==> src/rtl/clock_divider_bank.sv <==
// Bank of programmable 50%-duty clock dividers with per-channel tick strobes.
// Optional phase-sync input enabled by defining CLOCK_DIVIDER_BANK_PHASE_SYNC_EN.
module clock_divider_bank #(
    parameter int CHANNELS    = 4,
    parameter int DIV_W       = 8,
    parameter int DEFAULT_DIV = 1,
    localparam int CH_W       = (CHANNELS > 1) ? $clog2(CHANNELS) : 1
) (
    input  logic                clk,
    input  logic                rst,
    input  logic [CHANNELS-1:0] en,
    input  logic                cfg_wr,
    input  logic [CH_W-1:0]     cfg_ch,
    input  logic [DIV_W-1:0]    cfg_div,
`ifdef CLOCK_DIVIDER_BANK_PHASE_SYNC_EN
    input  logic                sync,
`endif
    output logic                cfg_ack,
    output logic                cfg_err,
    output logic [CHANNELS-1:0] clk_out,
    output logic [CHANNELS-1:0] tick
);

    localparam logic [DIV_W-1:0] DEF_D  = DIV_W'(DEFAULT_DIV);
    localparam logic [CH_W:0]    NUM_CH = (CH_W + 1)'(CHANNELS);

    logic ch_ok;
    logic sync_s;
    logic cfg_ack_q, cfg_ack_d;
    logic cfg_err_q, cfg_err_d;

    // Extra top bit keeps the range check meaningful for power-of-two banks.
    assign ch_ok = {1'b0, cfg_ch} < NUM_CH;

`ifdef CLOCK_DIVIDER_BANK_PHASE_SYNC_EN
    assign sync_s = sync;
`else
    assign sync_s = 1'b0;
`endif

    always_comb begin
        cfg_ack_d = cfg_wr & ch_ok;
        cfg_err_d = cfg_wr & ~ch_ok;
    end

    always_ff @(posedge clk) begin
        if (rst) begin
            cfg_ack_q <= 1'b0;
            cfg_err_q <= 1'b0;
        end else begin
            cfg_ack_q <= cfg_ack_d;
            cfg_err_q <= cfg_err_d;
        end
    end

    assign cfg_ack = cfg_ack_q;
    assign cfg_err = cfg_err_q;

    for (genvar g = 0; g < CHANNELS; g++) begin : g_ch
        logic [DIV_W-1:0] cnt_q, cnt_d;
        logic [DIV_W-1:0] div_q, div_d;
        logic [DIV_W-1:0] pend_q, pend_d;
        logic             pend_valid_q, pend_valid_d;
        logic             clk_q, clk_d;
        logic             tick_q, tick_d;
        logic             wr_hit;
        logic             wrap;

        assign wr_hit = cfg_wr & ch_ok & (cfg_ch == CH_W'(g));
        assign wrap   = en[g] & (cnt_q == div_q);

        always_comb begin
            cnt_d        = cnt_q;
            div_d        = div_q;
            pend_d       = pend_q;
            pend_valid_d = pend_valid_q;
            clk_d        = clk_q;
            tick_d       = 1'b0;
            if (sync_s) begin
                cnt_d = '0;
                clk_d = 1'b0;
                if (pend_valid_q) begin
                    div_d        = pend_q;
                    pend_valid_d = 1'b0;
                end
            end else if (en[g]) begin
                if (wrap) begin
                    cnt_d  = '0;
                    clk_d  = ~clk_q;
                    tick_d = 1'b1;
                    // New divisor only lands on a period boundary.
                    if (pend_valid_q) begin
                        div_d        = pend_q;
                        pend_valid_d = 1'b0;
                    end
                end else begin
                    cnt_d = cnt_q + 1'b1;
                end
            end else if (pend_valid_q) begin
                div_d        = pend_q;
                pend_valid_d = 1'b0;
                cnt_d        = '0;
            end
            // A write on the applying edge stays pending for the next wrap.
            if (wr_hit) begin
                pend_d       = cfg_div;
                pend_valid_d = 1'b1;
            end
        end

        always_ff @(posedge clk) begin
            if (rst) begin
                cnt_q        <= '0;
                div_q        <= DEF_D;
                pend_q       <= '0;
                pend_valid_q <= 1'b0;
                clk_q        <= 1'b0;
                tick_q       <= 1'b0;
            end else begin
                cnt_q        <= cnt_d;
                div_q        <= div_d;
                pend_q       <= pend_d;
                pend_valid_q <= pend_valid_d;
                clk_q        <= clk_d;
                tick_q       <= tick_d;
            end
        end

        assign clk_out[g] = clk_q;
        assign tick[g]    = tick_q;
    end

endmodule

==> config.mk <==
export PLATFORM = asap7
export DESIGN_NAME = clock_divider_bank
export DESIGN_NICKNAME = d
export VERILOG_FILES = /design/src/rtl/clock_divider_bank.sv
export SDC_FILE = /design/constraint.sdc
export NUM_CORES = 1
export LEC_CHECK = 0
export BUFFER_PORTS_ARGS = -buffer_cell BUFx2_ASAP7_75t_R
export CORE_MARGIN = 1
export CORE_UTILIZATION = 57
export CORNER = TC
export CTS_BUF_LIST = BUFx8_ASAP7_75t_R
export CTS_CLUSTER_DIAMETER = 5
export DETAILED_ROUTE_END_ITERATION = 8
export GPL_TIMING_DRIVEN = 0
export PLACE_DENSITY = 0.8
export SYNTH_ARGS = -nofsm -noshare
export SYNTH_HDL_FRONTEND = slang
export SYNTH_SLANG_ARGS = --single-unit
==> constraint.sdc <==
# times in ps, capacitances in fF
create_clock -name clk -period 260 [get_ports clk]
set_clock_uncertainty 15 [all_clocks]
set_input_delay 13 -clock clk [delete_from_list [all_inputs] [get_ports clk]]
set_output_delay 13 -clock clk [all_outputs]
set_load 10 [all_outputs]
* Yosys cells after proc, flatten, opt, wreduce, memory -nomap -nowiden
Cells that the tools add are included.
** Word-level totals
- Flip-flop bits (word level) :: 109
- Word-level logic and storage cells :: 113
** Cells by class
- Eq/ne operators :: 15
- Mux-type cells :: 40
- Reductions and logical operators :: 13
- Bitwise gates (word level) :: 16
- $add $sub $neg :: 4
** Operators with widths (number)
- 8-bit 2-to-1 mux :: 24
- 8-bit by 1-bit adder with 8-bit output, second input constant :: 4
- 8-bit == test :: 4
- 1-bit 2-to-1 mux :: 16
- 3-bit by 1-bit != test with 1-bit output, second input constant :: 4
- 1-bit bitwise AND :: 8
- 2-bit by 1-bit != test with 1-bit output, second input constant :: 4
- 1-bit inverter :: 8
- 2-bit AND reduction :: 4
- 2-bit nonzero test :: 4
- 2-bit OR reduction :: 4
- 2-bit == test, second input constant :: 2
- 2-bit by 1-bit == test with 1-bit output, second input constant :: 1
- 2-bit zero test :: 1

* Depth between registers and ports, before layout
Gate-level depths: netlist (run 1).
- Depth after elaboration :: 5
- Depth in mapped cells :: 7
- Depth with buffers taken out :: 5

* Worst setup path after synthesis (run 1)
No wires, ideal clock.
- Path kind :: register to register
- Start point :: register g_ch[1].cnt_q[0]
- End point :: register g_ch[1].div_q[0]
- Buffers on the path :: 2
- Arrival time :: 257.4 ps
- Clock period less this slack :: 292.9 ps
- Library setup time :: 20.6 ps
- Setup slack :: -32.9 ps
- Stages on the path, launching flop included :: 8
- Path through :: DFFHQNx1 XOR2x1 OR4x1 OR4x1 BUFx6f BUFx12f NAND2x1 AND4x1
** Between the ends
- Word-level cells in the longest chain between the ends :: 3
** RTL lines
- start, declared :: line 60 : logic [DIV_W-1:0] cnt_q, cnt_d;
- start signal, assigned :: line 120 : cnt_q <= cnt_d;
- 8-bit == test :: line 70 : assign wrap = en[g] & (cnt_q == div_q);
- 1-bit bitwise AND :: line 70
- 2-bit by 1-bit != test with 1-bit output (no line)
- end signal, assigned :: line 121 : div_q <= div_d;
- end, declared :: line 61 : logic [DIV_W-1:0] div_q, div_d;
Every way passes these cells.
A chain may end at the register's enable or synchronous reset.

* Worst setup path after layout (run 1)
- Start point :: register g_ch[1].cnt_q[0]
- End point :: register g_ch[1].cnt_q[1]
** Between the ends
- Word-level cells in the longest chain between the ends :: 4
** RTL lines
- branches (longest 2 deep; another with 8-bit by 1-bit adder with 8-bit output)
- 8-bit 2-to-1 mux (*) :: line 87 : if (wrap) begin
- 8-bit 2-to-1 mux (*) :: line 86 : end else if (en[g]) begin
Mark *: on every way between the ends.

==> results of run 1 <==
routing by layer:
metal / global-route usage, % / vias up / wire (um)
M7: 0 / - / 0
M6: 0 / 0 / 0
M5: 1.86 / 0 / 22
M4: 2.49 / 29 / 114
M3: 22.9 / 309 / 866
M2: 21.6 / 3100 / 575
M1: - / 2256 / -
registers in the layout, summed over array words and instances, names as in the netlist:
register,cells
cfg_ack,1
g_ch.clk_q,4
g_ch.cnt_q,32
g_ch.div_q,32
g_ch.pend_q,32
g_ch.pend_valid_q,4
g_ch.tick_q,4
cell type report:
class | instances | area, um2
repair buffers | 107 | 9.45
clock inverters | 6 | 0.467
fillers | 638 | 41.9
multi-input cells | 362 | 41.2
flip-flops and latches | 109 | 31.8
tie cells | 1 | 0.0437
inverters | 63 | 2.77
clock buffers | 10 | 1.75
plain buffers | 46 | 4.14
well taps | 86 | 2.51
path summary, 6_finish.rpt:
check	cells past startpoint	slack, ps	to
setup / recovery	7	-30	g_ch[1].cnt_q[1]$_SDFFE_PP0P_
hold / removal	3	6	g_ch[1].div_q[0]$_SDFFE_PP1P_
setup reg to reg	7	-30	g_ch[1].cnt_q[1]$_SDFFE_PP0P_
hold reg to reg	1	44	g_ch[2].div_q[6]$_SDFFE_PP0P_
stage by stage:
stage | util, % | cells
finish | 69.2 | 790
global route | 69.2 | 790
CTS | 68.3 | 781
detailed placement | 61.4 | 692
global placement | 61.4 | 692
floorplan | - | 583
layout by cell type (no fill, tap or decap), drive strengths merged:
cell type  count
OR3           28
BUF          163
AOI21          4
AND3          32
AO21          11
AND2           9
OR5            4
AO221          5
NOR3           3
NAND2         36
AOI211        28
XOR2          31
OA21          37
OA211         39
AND5           4
NOR2          23
INV           69
OAI22          2
AND4          18
DFFHQN       109
OAI21          4
AO211          1
TIELO          1
XNOR2          7
AO22           2
AO32           7
OR2           12
OR4           15
kinds of logic after synthesis:
logic type,Yosys count
other cells,1
flops,109
compound gates,140
buf+inv,111
xor+xnor,38
simple gates,184
power groups by stage:
stage	logic [mW]	registers, mW	clock network (mW)
floorplan	0.162	0.563	0
global placement	0.186	0.566	0
detailed placement	0.189	0.566	0
CTS	0.233	0.545	0.314
global route	0.254	0.545	0.329
finish	0.246	0.544	0.312
what timing repair did:
action	CTS	global route
setup buffers	49	10
hold endpoints to repair	43	1
pin swaps	22	35
endpoints found under the setup margin	56	61
gates cloned	2	1
hold buffers	22	1
gates resized for setup	26	11
critical path, cell delays in order, from the launching register on:
cell and delay [ps]:
DFFHQNx2 68, XOR2x1 30, OR4x1 33, OR4x1 40, BUFx6f 24, BUFx3 20, AND5x1 24, AO221x1 30
==> impl_results.md, run 1 <==
* NetSw at 0.309 mW
* TritonRoute pass-1 iters at 4
* Total negative setup slack at -634 ps
* Routed WL at 1.58 mm
* Compound-cell area share of the yosys netlist at 22.1%
* Top cells by area, synth: DFFHQNx1 40%, AOI211x1 6.2%, XOR2x2 6.1%, OA211x2 5.8%, OA21x2 4.8%
* XOR/XNOR share of the synthesized area at 7.73%
* Number of nets in the layout at 716
* VDD IR max at 4.48 mV
* Gate Count Post-Synth at 583
* CTS Buffer Depth at 2
* Max H-tree Level at 3
* Crit path capture type: register
* CTS tree: done
* Total track usage at 10.2%
* Clock group share of total power at 28.3%
* DRT iter0 DRCs at 128
* # Max-Cap Violations at 0
* CP Class: reg2reg
* Clock period minus worst slack at ~290 ps
* Pwr Total at between 1 and 1.5 mW
* Die X at 13.8 um
* Io pins at 27
* Post-synthesis simple-gate area fraction at ~22%
* # rows at 43
* Drt drc at 0
* Sequential-to-total area share from yosys stat at between 40% and 50%
* Placed instance area at 83.5 um2
* Slew HR at 77.7%
* Clock slew at reported path FFs at roughly 21 ps
* Mean post-synth cell area at about 0.14 um2
* Combinational share of power at 22.3%
* Yosys reg bits at around 110
* DP HPWL at 1.05 mm
* Post-Syn Area at around 80 um2
* Clock root buffer: BUFx8
* Synth top cells by count: 109 x DFFHQNx1, 63 x INVx1, 42 x BUFx2, 39 x OA211x2, 37 x OA21x2
* Slew @ Worst Pin at 71.4 ps
* Vias per inst at 7.21
* Core Area at around 140 um2
* Initial Utilization at between 50 and 60%
* Largest family of logic cells by synthesized area: compound AO/OA/AOI/OAI gates
* Max Clk Rate at 3450 MHz
* Cell taking the most area after synthesis: DFFHQNx1
* Vias in the first global route at 5,354
* Die H at around 14 um
* Share of layout cells above drive strength 1 at 45.0%
* Synth top area share at between 40 and 50%
* Ys flop type: DFFHQNx1
* Most common cell in the synthesized netlist: DFFHQNx1
* CP Launch Point: g_ch[1].cnt_q[0]$_SDFFE_PP0P_
* Final Hold Viols at 0
* WHS at ~6.3 ps
* Pre-CTS setup slack at -42.0 ps
* GR Overflow Total at 0
* Leakage power at ~94 nW
* RSZ-0062 raised after global routing: yes
* Post-Syn Nets at 600
* Final setup viols at 49
* Async SR Flop Fraction at 0%
* Hold crit path type: in2reg
* # clock sinks at roughly 110
* Hold_sp: rst
* Critical path required time at 297 ps
* DRT antenna net count at 0
* Ys Warns at 1
* Reg power frac at 49.4%
* Cell Int Power at 0.792 mW
* Skew-Pair Late Insertion Delay at 57 ps
* Gpl congestion at 0.553
* Crit path DAT at 326 ps
* Area grow syn2layout at 19.1%
* Die area at between 150 and 200 um2
* Slew Viols, Final at 0
* Sw Ratio at 28.1%
* Largest net degree at the start of global routing at 18
* Post-layout worst setup margin at -29.8 ps
* Period utilization at 111%
* Failing checks: setup timing
* Antenna diodes at 0
* First-pass GRT wire length at 2.52 mm
* Worst setup SP type: register
* Synth unique cells at 33
* Crit Path Max Fanout at 8
* Adder-cell share of the synthesized area at 0%
* Num CTS Buffers at 9
* Avg WL per Cell at about 2 um
* I/O Buffers at 23
* Status: finished with violations
* Pwr/cell area at 11,700 nW/um2
* FF-to-FF Start: g_ch[1].cnt_q[0]$_SDFFE_PP0P_
* Finished layout cell area at 94.1 um2
* DR vias at ~5,700
(Power assumes the default switching activity.)
==> run 2: changes to the inputs <==
- REMOVE_ABC_BUFFERS: unset -> 1
==> run 2 against run 1 <==
The flow finishes with violations (hold timing, setup timing). Routed wire length decreased by 11%. Design area decreased by 5.0%. Sequential share of layout area up 1.8 points. Critical path type unchanged. Highest routed layer unchanged.
==> impl_results.md, run 2 (synthesis results as in run 1) <==
* Avg WL per Cell at about 1.9 um
* DRT iter0 DRCs at 105
* Critical path required time at 294 ps
* Drt drc at 0
* Reg power frac at 50.9%
* Crit Path Max Fanout at 8
* Post-layout worst setup margin at -28.7 ps
* # rows at 43
* Clock period minus worst slack at 289 ps
* Antenna diodes at 0
* Hold crit path type: in2reg
* Slew Viols, Final at 0
* Placed instance area at 79.9 um2
* Initial Utilization at between 50 and 60%
* DR vias at 5,423
* First-pass GRT wire length at 2.31 mm
* Combinational share of power at between 10% and 20%
* Sw Ratio at 29.2%
* Vias per inst at between 7 and 8
* Max Clk Rate at 3460 MHz
* Vias in the first global route at roughly 5,000
* Share of layout cells above drive strength 1 at 41.5%
* Clock group share of total power at 29.9%
* Die area at about 190 um2
* Total track usage at 9.13%
* Most frequent cells in the layout: 103 x DFFHQNx1, 62 x INVx1, 48 x BUFx2, 41 x BUFx3
* Die H at 13.8 um
* Area grow syn2layout at 13.1%
* Biggest regs: g_ch.cnt_q x32, g_ch.div_q x32, g_ch.pend_q x32
* Slew HR at 50.4%
* Period utilization at 111%
* GR Overflow Total at 0
* Status: finished with violations
* Crit path capture type: register
* I/O Buffers at 25
* Die X at 13.8 um
* Failing checks: hold timing, setup timing
* Clock slew at reported path FFs at approximately 22 ps
* DP HPWL at around 860 um
* RSZ-0062 raised after global routing: yes
* # clock sinks at 109
* Slew @ Worst Pin at roughly 160 ps
* Skew-Pair Late Insertion Delay at 58 ps
* Finished layout cell area at slightly below 90 um2
* Final setup viols at 44
* NetSw at 0.313 mW
* Crit path DAT at 322 ps
* Largest net degree at the start of global routing at between 40 and 50
* Max H-tree Level at 3
* Core Area at 136 um2
* Routed WL at 1.40 mm
* Pwr/cell area at 12,000 nW/um2
* Final Hold Viols at 1
* Gpl congestion at 0.541
* TritonRoute pass-1 iters at 3
* Cell Int Power at 0.758 mW
* # Max-Cap Violations at 0
* CTS tree: done
* WHS at -2.40 ps
* Pwr Total at between 1 and 1.5 mW
* DRT antenna net count at 0
* CTS Buffer Depth at 2
* Leakage power at 85.5 nW
* Io pins at 27
* Num CTS Buffers at 9
* VDD IR max at 5.37 mV
* Clock root buffer: BUFx8
* Number of nets in the layout at 662
* CP Class: reg2reg
* Core Util, Final at 65.7%
* Worst setup SP type: register
* Commonest non-fill, non-tap cell in the layout: DFFHQNx1
run 2: worst max-delay path, stage by stage, from the launching register on:
cell and delay [ps]:
DFFHQNx2 66, XOR2x1 29, OR4x1 34, OR4x2 55, BUFx6f 28, BUFx6f 20
AOI211x1 16, AOI211x1 16
run 2: final timing paths:
| path | startpoint | endpoint | slack [ps] | cells after the start |
|---|---|---|---|---|
| worst max-delay path | g_ch[1].cnt_q[0]$_SDFFE_PP0P_ | g_ch[1].div_q[1]$_SDFFE_PP0P_ | -29 | 7 |
| worst min-delay path | rst | g_ch[3].cnt_q[1]$_SDFFE_PP0P_ | -2 | 2 |
| worst max register to register | g_ch[1].cnt_q[0]$_SDFFE_PP0P_ | g_ch[1].div_q[1]$_SDFFE_PP0P_ | -29 | 7 |
| worst min register to register | g_ch[0].pend_q[3]$_SDFFE_PP0P_ | g_ch[0].div_q[3]$_SDFFE_PP0P_ | 44 | 1 |
run 2: final cells by class:
class,instances,area (um2)
Tie cell,1,0.0437
Timing Repair Buffer,97,8.40
Clock inverter,7,0.904
Multi-Input combinational cell,364,41.3
Fill cell,675,46.6
Inverter,63,2.78
Clock buffer,9,1.57
Sequential cell,109,31.9
Tap cell,86,2.51
run 2: metrics by stage:
stage / instances / setup WS [ps] / TNS [ps]
6_report: 736 / -28.7 / -660
5_1_grt: 736 / -34.9 / -897
4_1_cts: 730 / -27.9 / -472
3_5_place_dp: 647 / -113 / -7351
3_3_place_gp: 646 / -248 / -18526
2_1_floorplan: 535 / -72.0 / -1929
run 2: power groups by stage:
stage | clock network [mW] | logic (mW) | registers, mW
floorplan | 0 | 0.128 | 0.566
global placement | 0 | 0.156 | 0.569
detailed placement | 0 | 0.159 | 0.569
CTS | 0.322 | 0.201 | 0.545
global route | 0.337 | 0.215 | 0.546
finish | 0.320 | 0.207 | 0.545
run 2: per-layer routing:
layer  up-vias  global-route usage [%]  wire length, um
M7           -                       0                0
M6           0                       0                0
M5           0                    1.79               23
M4          31                    2.88               98
M3         254                    20.0              747
M2        2986                    19.3              533
M1        2152                       -                -
run 2: repair_timing:
action / 4_1_cts / 5_1_grt
gates cloned: 2 / 0
setup endpoints to repair: 104 / 59
resized for setup: 20 / 5
setup buffers: 41 / 6
hold endpoints to repair: 48 / 0
hold buffers: 24 / 0
pin swaps: 28 / 15
==> run 3: changes to the inputs <==
--- a/config.mk
+++ b/config.mk
@@ -9,3 +9,3 @@
 export CORE_MARGIN = 1
-export CORE_UTILIZATION = 57
+export CORE_UTILIZATION = 63
 export CORNER = TC
@@ -15,3 +15,3 @@
 export GPL_TIMING_DRIVEN = 0
-export PLACE_DENSITY = 0.8
+export PLACE_DENSITY = 0.83
 export REMOVE_ABC_BUFFERS = 1
==> constraint.sdc (replaced) <==
# times in ps, capacitances in fF
create_clock -name clk -period 288 [get_ports clk]
set_clock_uncertainty 15 [all_clocks]
set_input_delay 72 -clock clk [delete_from_list [all_inputs] [get_ports clk]]
set_output_delay 72 -clock clk [all_outputs]
set_load 10 [all_outputs]
==> run 3 against run 2 <==
The run ends with setup timing unresolved. Core utilization is 3.5 points higher. Clock-buffer cell count is 1 higher. Flip-flop and latch count stayed put.
==> impl_results.md, run 3 (synthesis results as in run 1) <==
* Status: finished with violations
* Failing checks: setup timing
* R2R depth at 5
* DP HPWL at between 800 and 900 um
* Slew Viols, Final at 0
* Top delay family on crit path: simple AND/OR/NAND/NOR gates
* R2R Setup Slk at -3 ps
* Share of layout cells above drive strength 1 at 36.1%
* WHS Path Cells at 2
* Clock period minus worst slack at 291 ps
* I/O Buffers at 25
* # rows at 41
* Commonest non-fill, non-tap cell in the layout: DFFHQNx1
* Core Area at 123 um2
* Hold crit path type: in2reg
* Skew-Pair Late Insertion Delay at roughly 57 ps
* Max Clk Rate at around 3400 MHz
* Die area at 174 um2
* Num CTS Buffers at 9
* DR vias at 5,090
* Clock slew at reported path FFs at approximately 20 ps
* Pre-CTS setup slack at -123 ps
* Pwr/cell area at roughly 11,000 nW/um2
* Placed instance area at 80.0 um2
* Cell chain of the critical path: XOR2x2, OR4x1, OR4x2, AO21x2, AOI211x1
* Avg WL per Cell at 1.90 um
* CTS tree: done
* Hold path endpoint: cfg_ack$_SDFF_PP0_
* Period utilization at 101%
* Most frequent cells in the layout: 103 x DFFHQNx1, 62 x INVx1, 39 x OA211x2, 37 x OA21x2, 36 x NAND2x1
* First-pass GRT wire length at 2.20 mm
* Antenna diodes at 0
* # clock sinks at ~110
* Vias in the first global route at 4,907
* RSZ-0062 raised after global routing: yes
* CP peak stage delay at 63 ps
* Leakage power at 79.0 nW
* Hold buffers post-CTS at 0
* Die X at ~13 um
* Worst path slowest cell: DFFHQNx2
* FF-to-FF Start: g_ch[1].cnt_q[1]$_SDFFE_PP0P_
* Gpl congestion at between 0.5 and 0.6
* Biggest regs: g_ch.cnt_q x32, g_ch.div_q x32, g_ch.pend_q x32
* DRT iter0 DRCs at 129
* Crit Path Max Fanout at 7
* Finished layout cell area at about 85 um2
* VDD IR max at 8.47 mV
* CP Class: reg2reg
* # Max-Cap Violations at 0
* Placed Cells at 644
* Initial Utilization at 64.2%
* Clock root buffer: BUFx8
* Vias per inst at 7.42
* Worst path bufs/invs at 0
* Final setup viols at 10
* CTS Buffer Depth at 2
* Slew HR at 53.0%
* Slew @ Worst Pin at 150 ps
* Total negative setup slack at -20.1 ps
* DRT antenna net count at 0
* Non-filler cells, final at 686
* Largest net degree at the start of global routing at 43
* Final Hold Viols at 0
* Crit path DAT at 316 ps
* Drt drc at 0
* Area grow syn2layout at 7.89%
* Die H at 13.2 um
* Crit path capture type: register
* Filler cells at 558
* Number of nets in the layout at 616
* Max H-tree Level at 3
* Routed WL at 1.30 mm
* Io pins at 27
* Total track usage at 9.39%
* Worst R2R End: g_ch[1].div_q[1]$_SDFFE_PP0P_
* TritonRoute pass-1 iters at 4
* Hold_sp: cfg_wr
* Worst setup SP type: register
* GR Overflow Total at 0
* Post-layout worst setup margin at -2.88 ps
* Critical path required time at 314 ps
* Pwr Total at roughly 0.95 mW
run 3: layout make-up:
class                   count  area (um2)  share of cell area [%]
flip-flops and latches    109        31.9                    37.4
clock buffers              10        1.75                    2.05
tie cells                   1      0.0437                  0.0513
repair buffers             52        4.81                    5.64
well taps                  82        2.39                    2.80
inverters                  63        2.78                    3.26
multi-input cells         363        40.9                    47.9
clock inverters             6       0.758                   0.889
run 3: worst reg2reg max path: cells and delay by family, from the launching register on:
| family | cells | stage delay [ps] |
|---|---|---|
| AO/OA/AOI/OAI | 2 | 66 |
| XOR/XNOR | 1 | 30 |
| flip-flops | 1 | 63 |
| AND/OR/NAND/NOR | 2 | 102 |
run 3: where the power goes:
part           internal [mW]  total (mW)  leakage [nW]  switching [mW]
Combinational         0.0751       0.167          51.6          0.0922
Clock                  0.129       0.289          3.04           0.160
Sequential             0.476       0.494          24.4          0.0176
Total                  0.680       0.950          79.0           0.269
run 3: metrics by stage:
| stage | util [%] | hold WS [ps] |
|---|---|---|
| 2_1_floorplan | - | 40.8 |
| 3_3_place_gp | 64.5 | 44.2 |
| 3_5_place_dp | 64.9 | 44.8 |
| 4_1_cts | 68.3 | 23.5 |
| 5_1_grt | 69.3 | 22.4 |
| 6_report | 69.3 | 24.2 |
run 3: timing repair:
item | in CTS | in global routing
pin swaps | 3 | 18
cloned | 1 | 0
gates resized for setup | 13 | 4
setup buffers | 13 | 12
setup endpoints to repair | 87 | 34
run 3: how the worst max path moves through the flow:
stage	depth (start not counted)	from	to	slack, ps
3_3_place_gp	5	rst	g_ch[1].cnt_q[4]$_SDFFE_PP0P_	-277
5_1_grt	5	g_ch[1].cnt_q[1]$_SDFFE_PP0P_	g_ch[1].div_q[4]$_SDFFE_PP0P_	-7
6_report	5	g_ch[1].cnt_q[1]$_SDFFE_PP0P_	g_ch[1].div_q[1]$_SDFFE_PP0P_	-3
4_1_cts	5	g_ch[2].cnt_q[0]$_SDFFE_PP0P_	g_ch[2].clk_q$_SDFFE_PP0P_	0.08
3_5_place_dp	7	rst	g_ch[1].div_q[0]$_SDFFE_PP1P_	-123
2_1_floorplan	4	rst	g_ch[1].cnt_q[4]$_SDFFE_PP0P_	-71
run 3: per-layer routing:
| layer | routed length, um | track usage, % | part of all wire [%] |
|---|---|---|---|
| M7 | 0 | 0 | 0 |
| M6 | 0 | 0 | 0 |
| M5 | 23 | 1.97 | 1.8 |
| M4 | 86 | 2.98 | 6.6 |
| M3 | 685 | 20.2 | 53 |
| M2 | 509 | 20.5 | 39 |
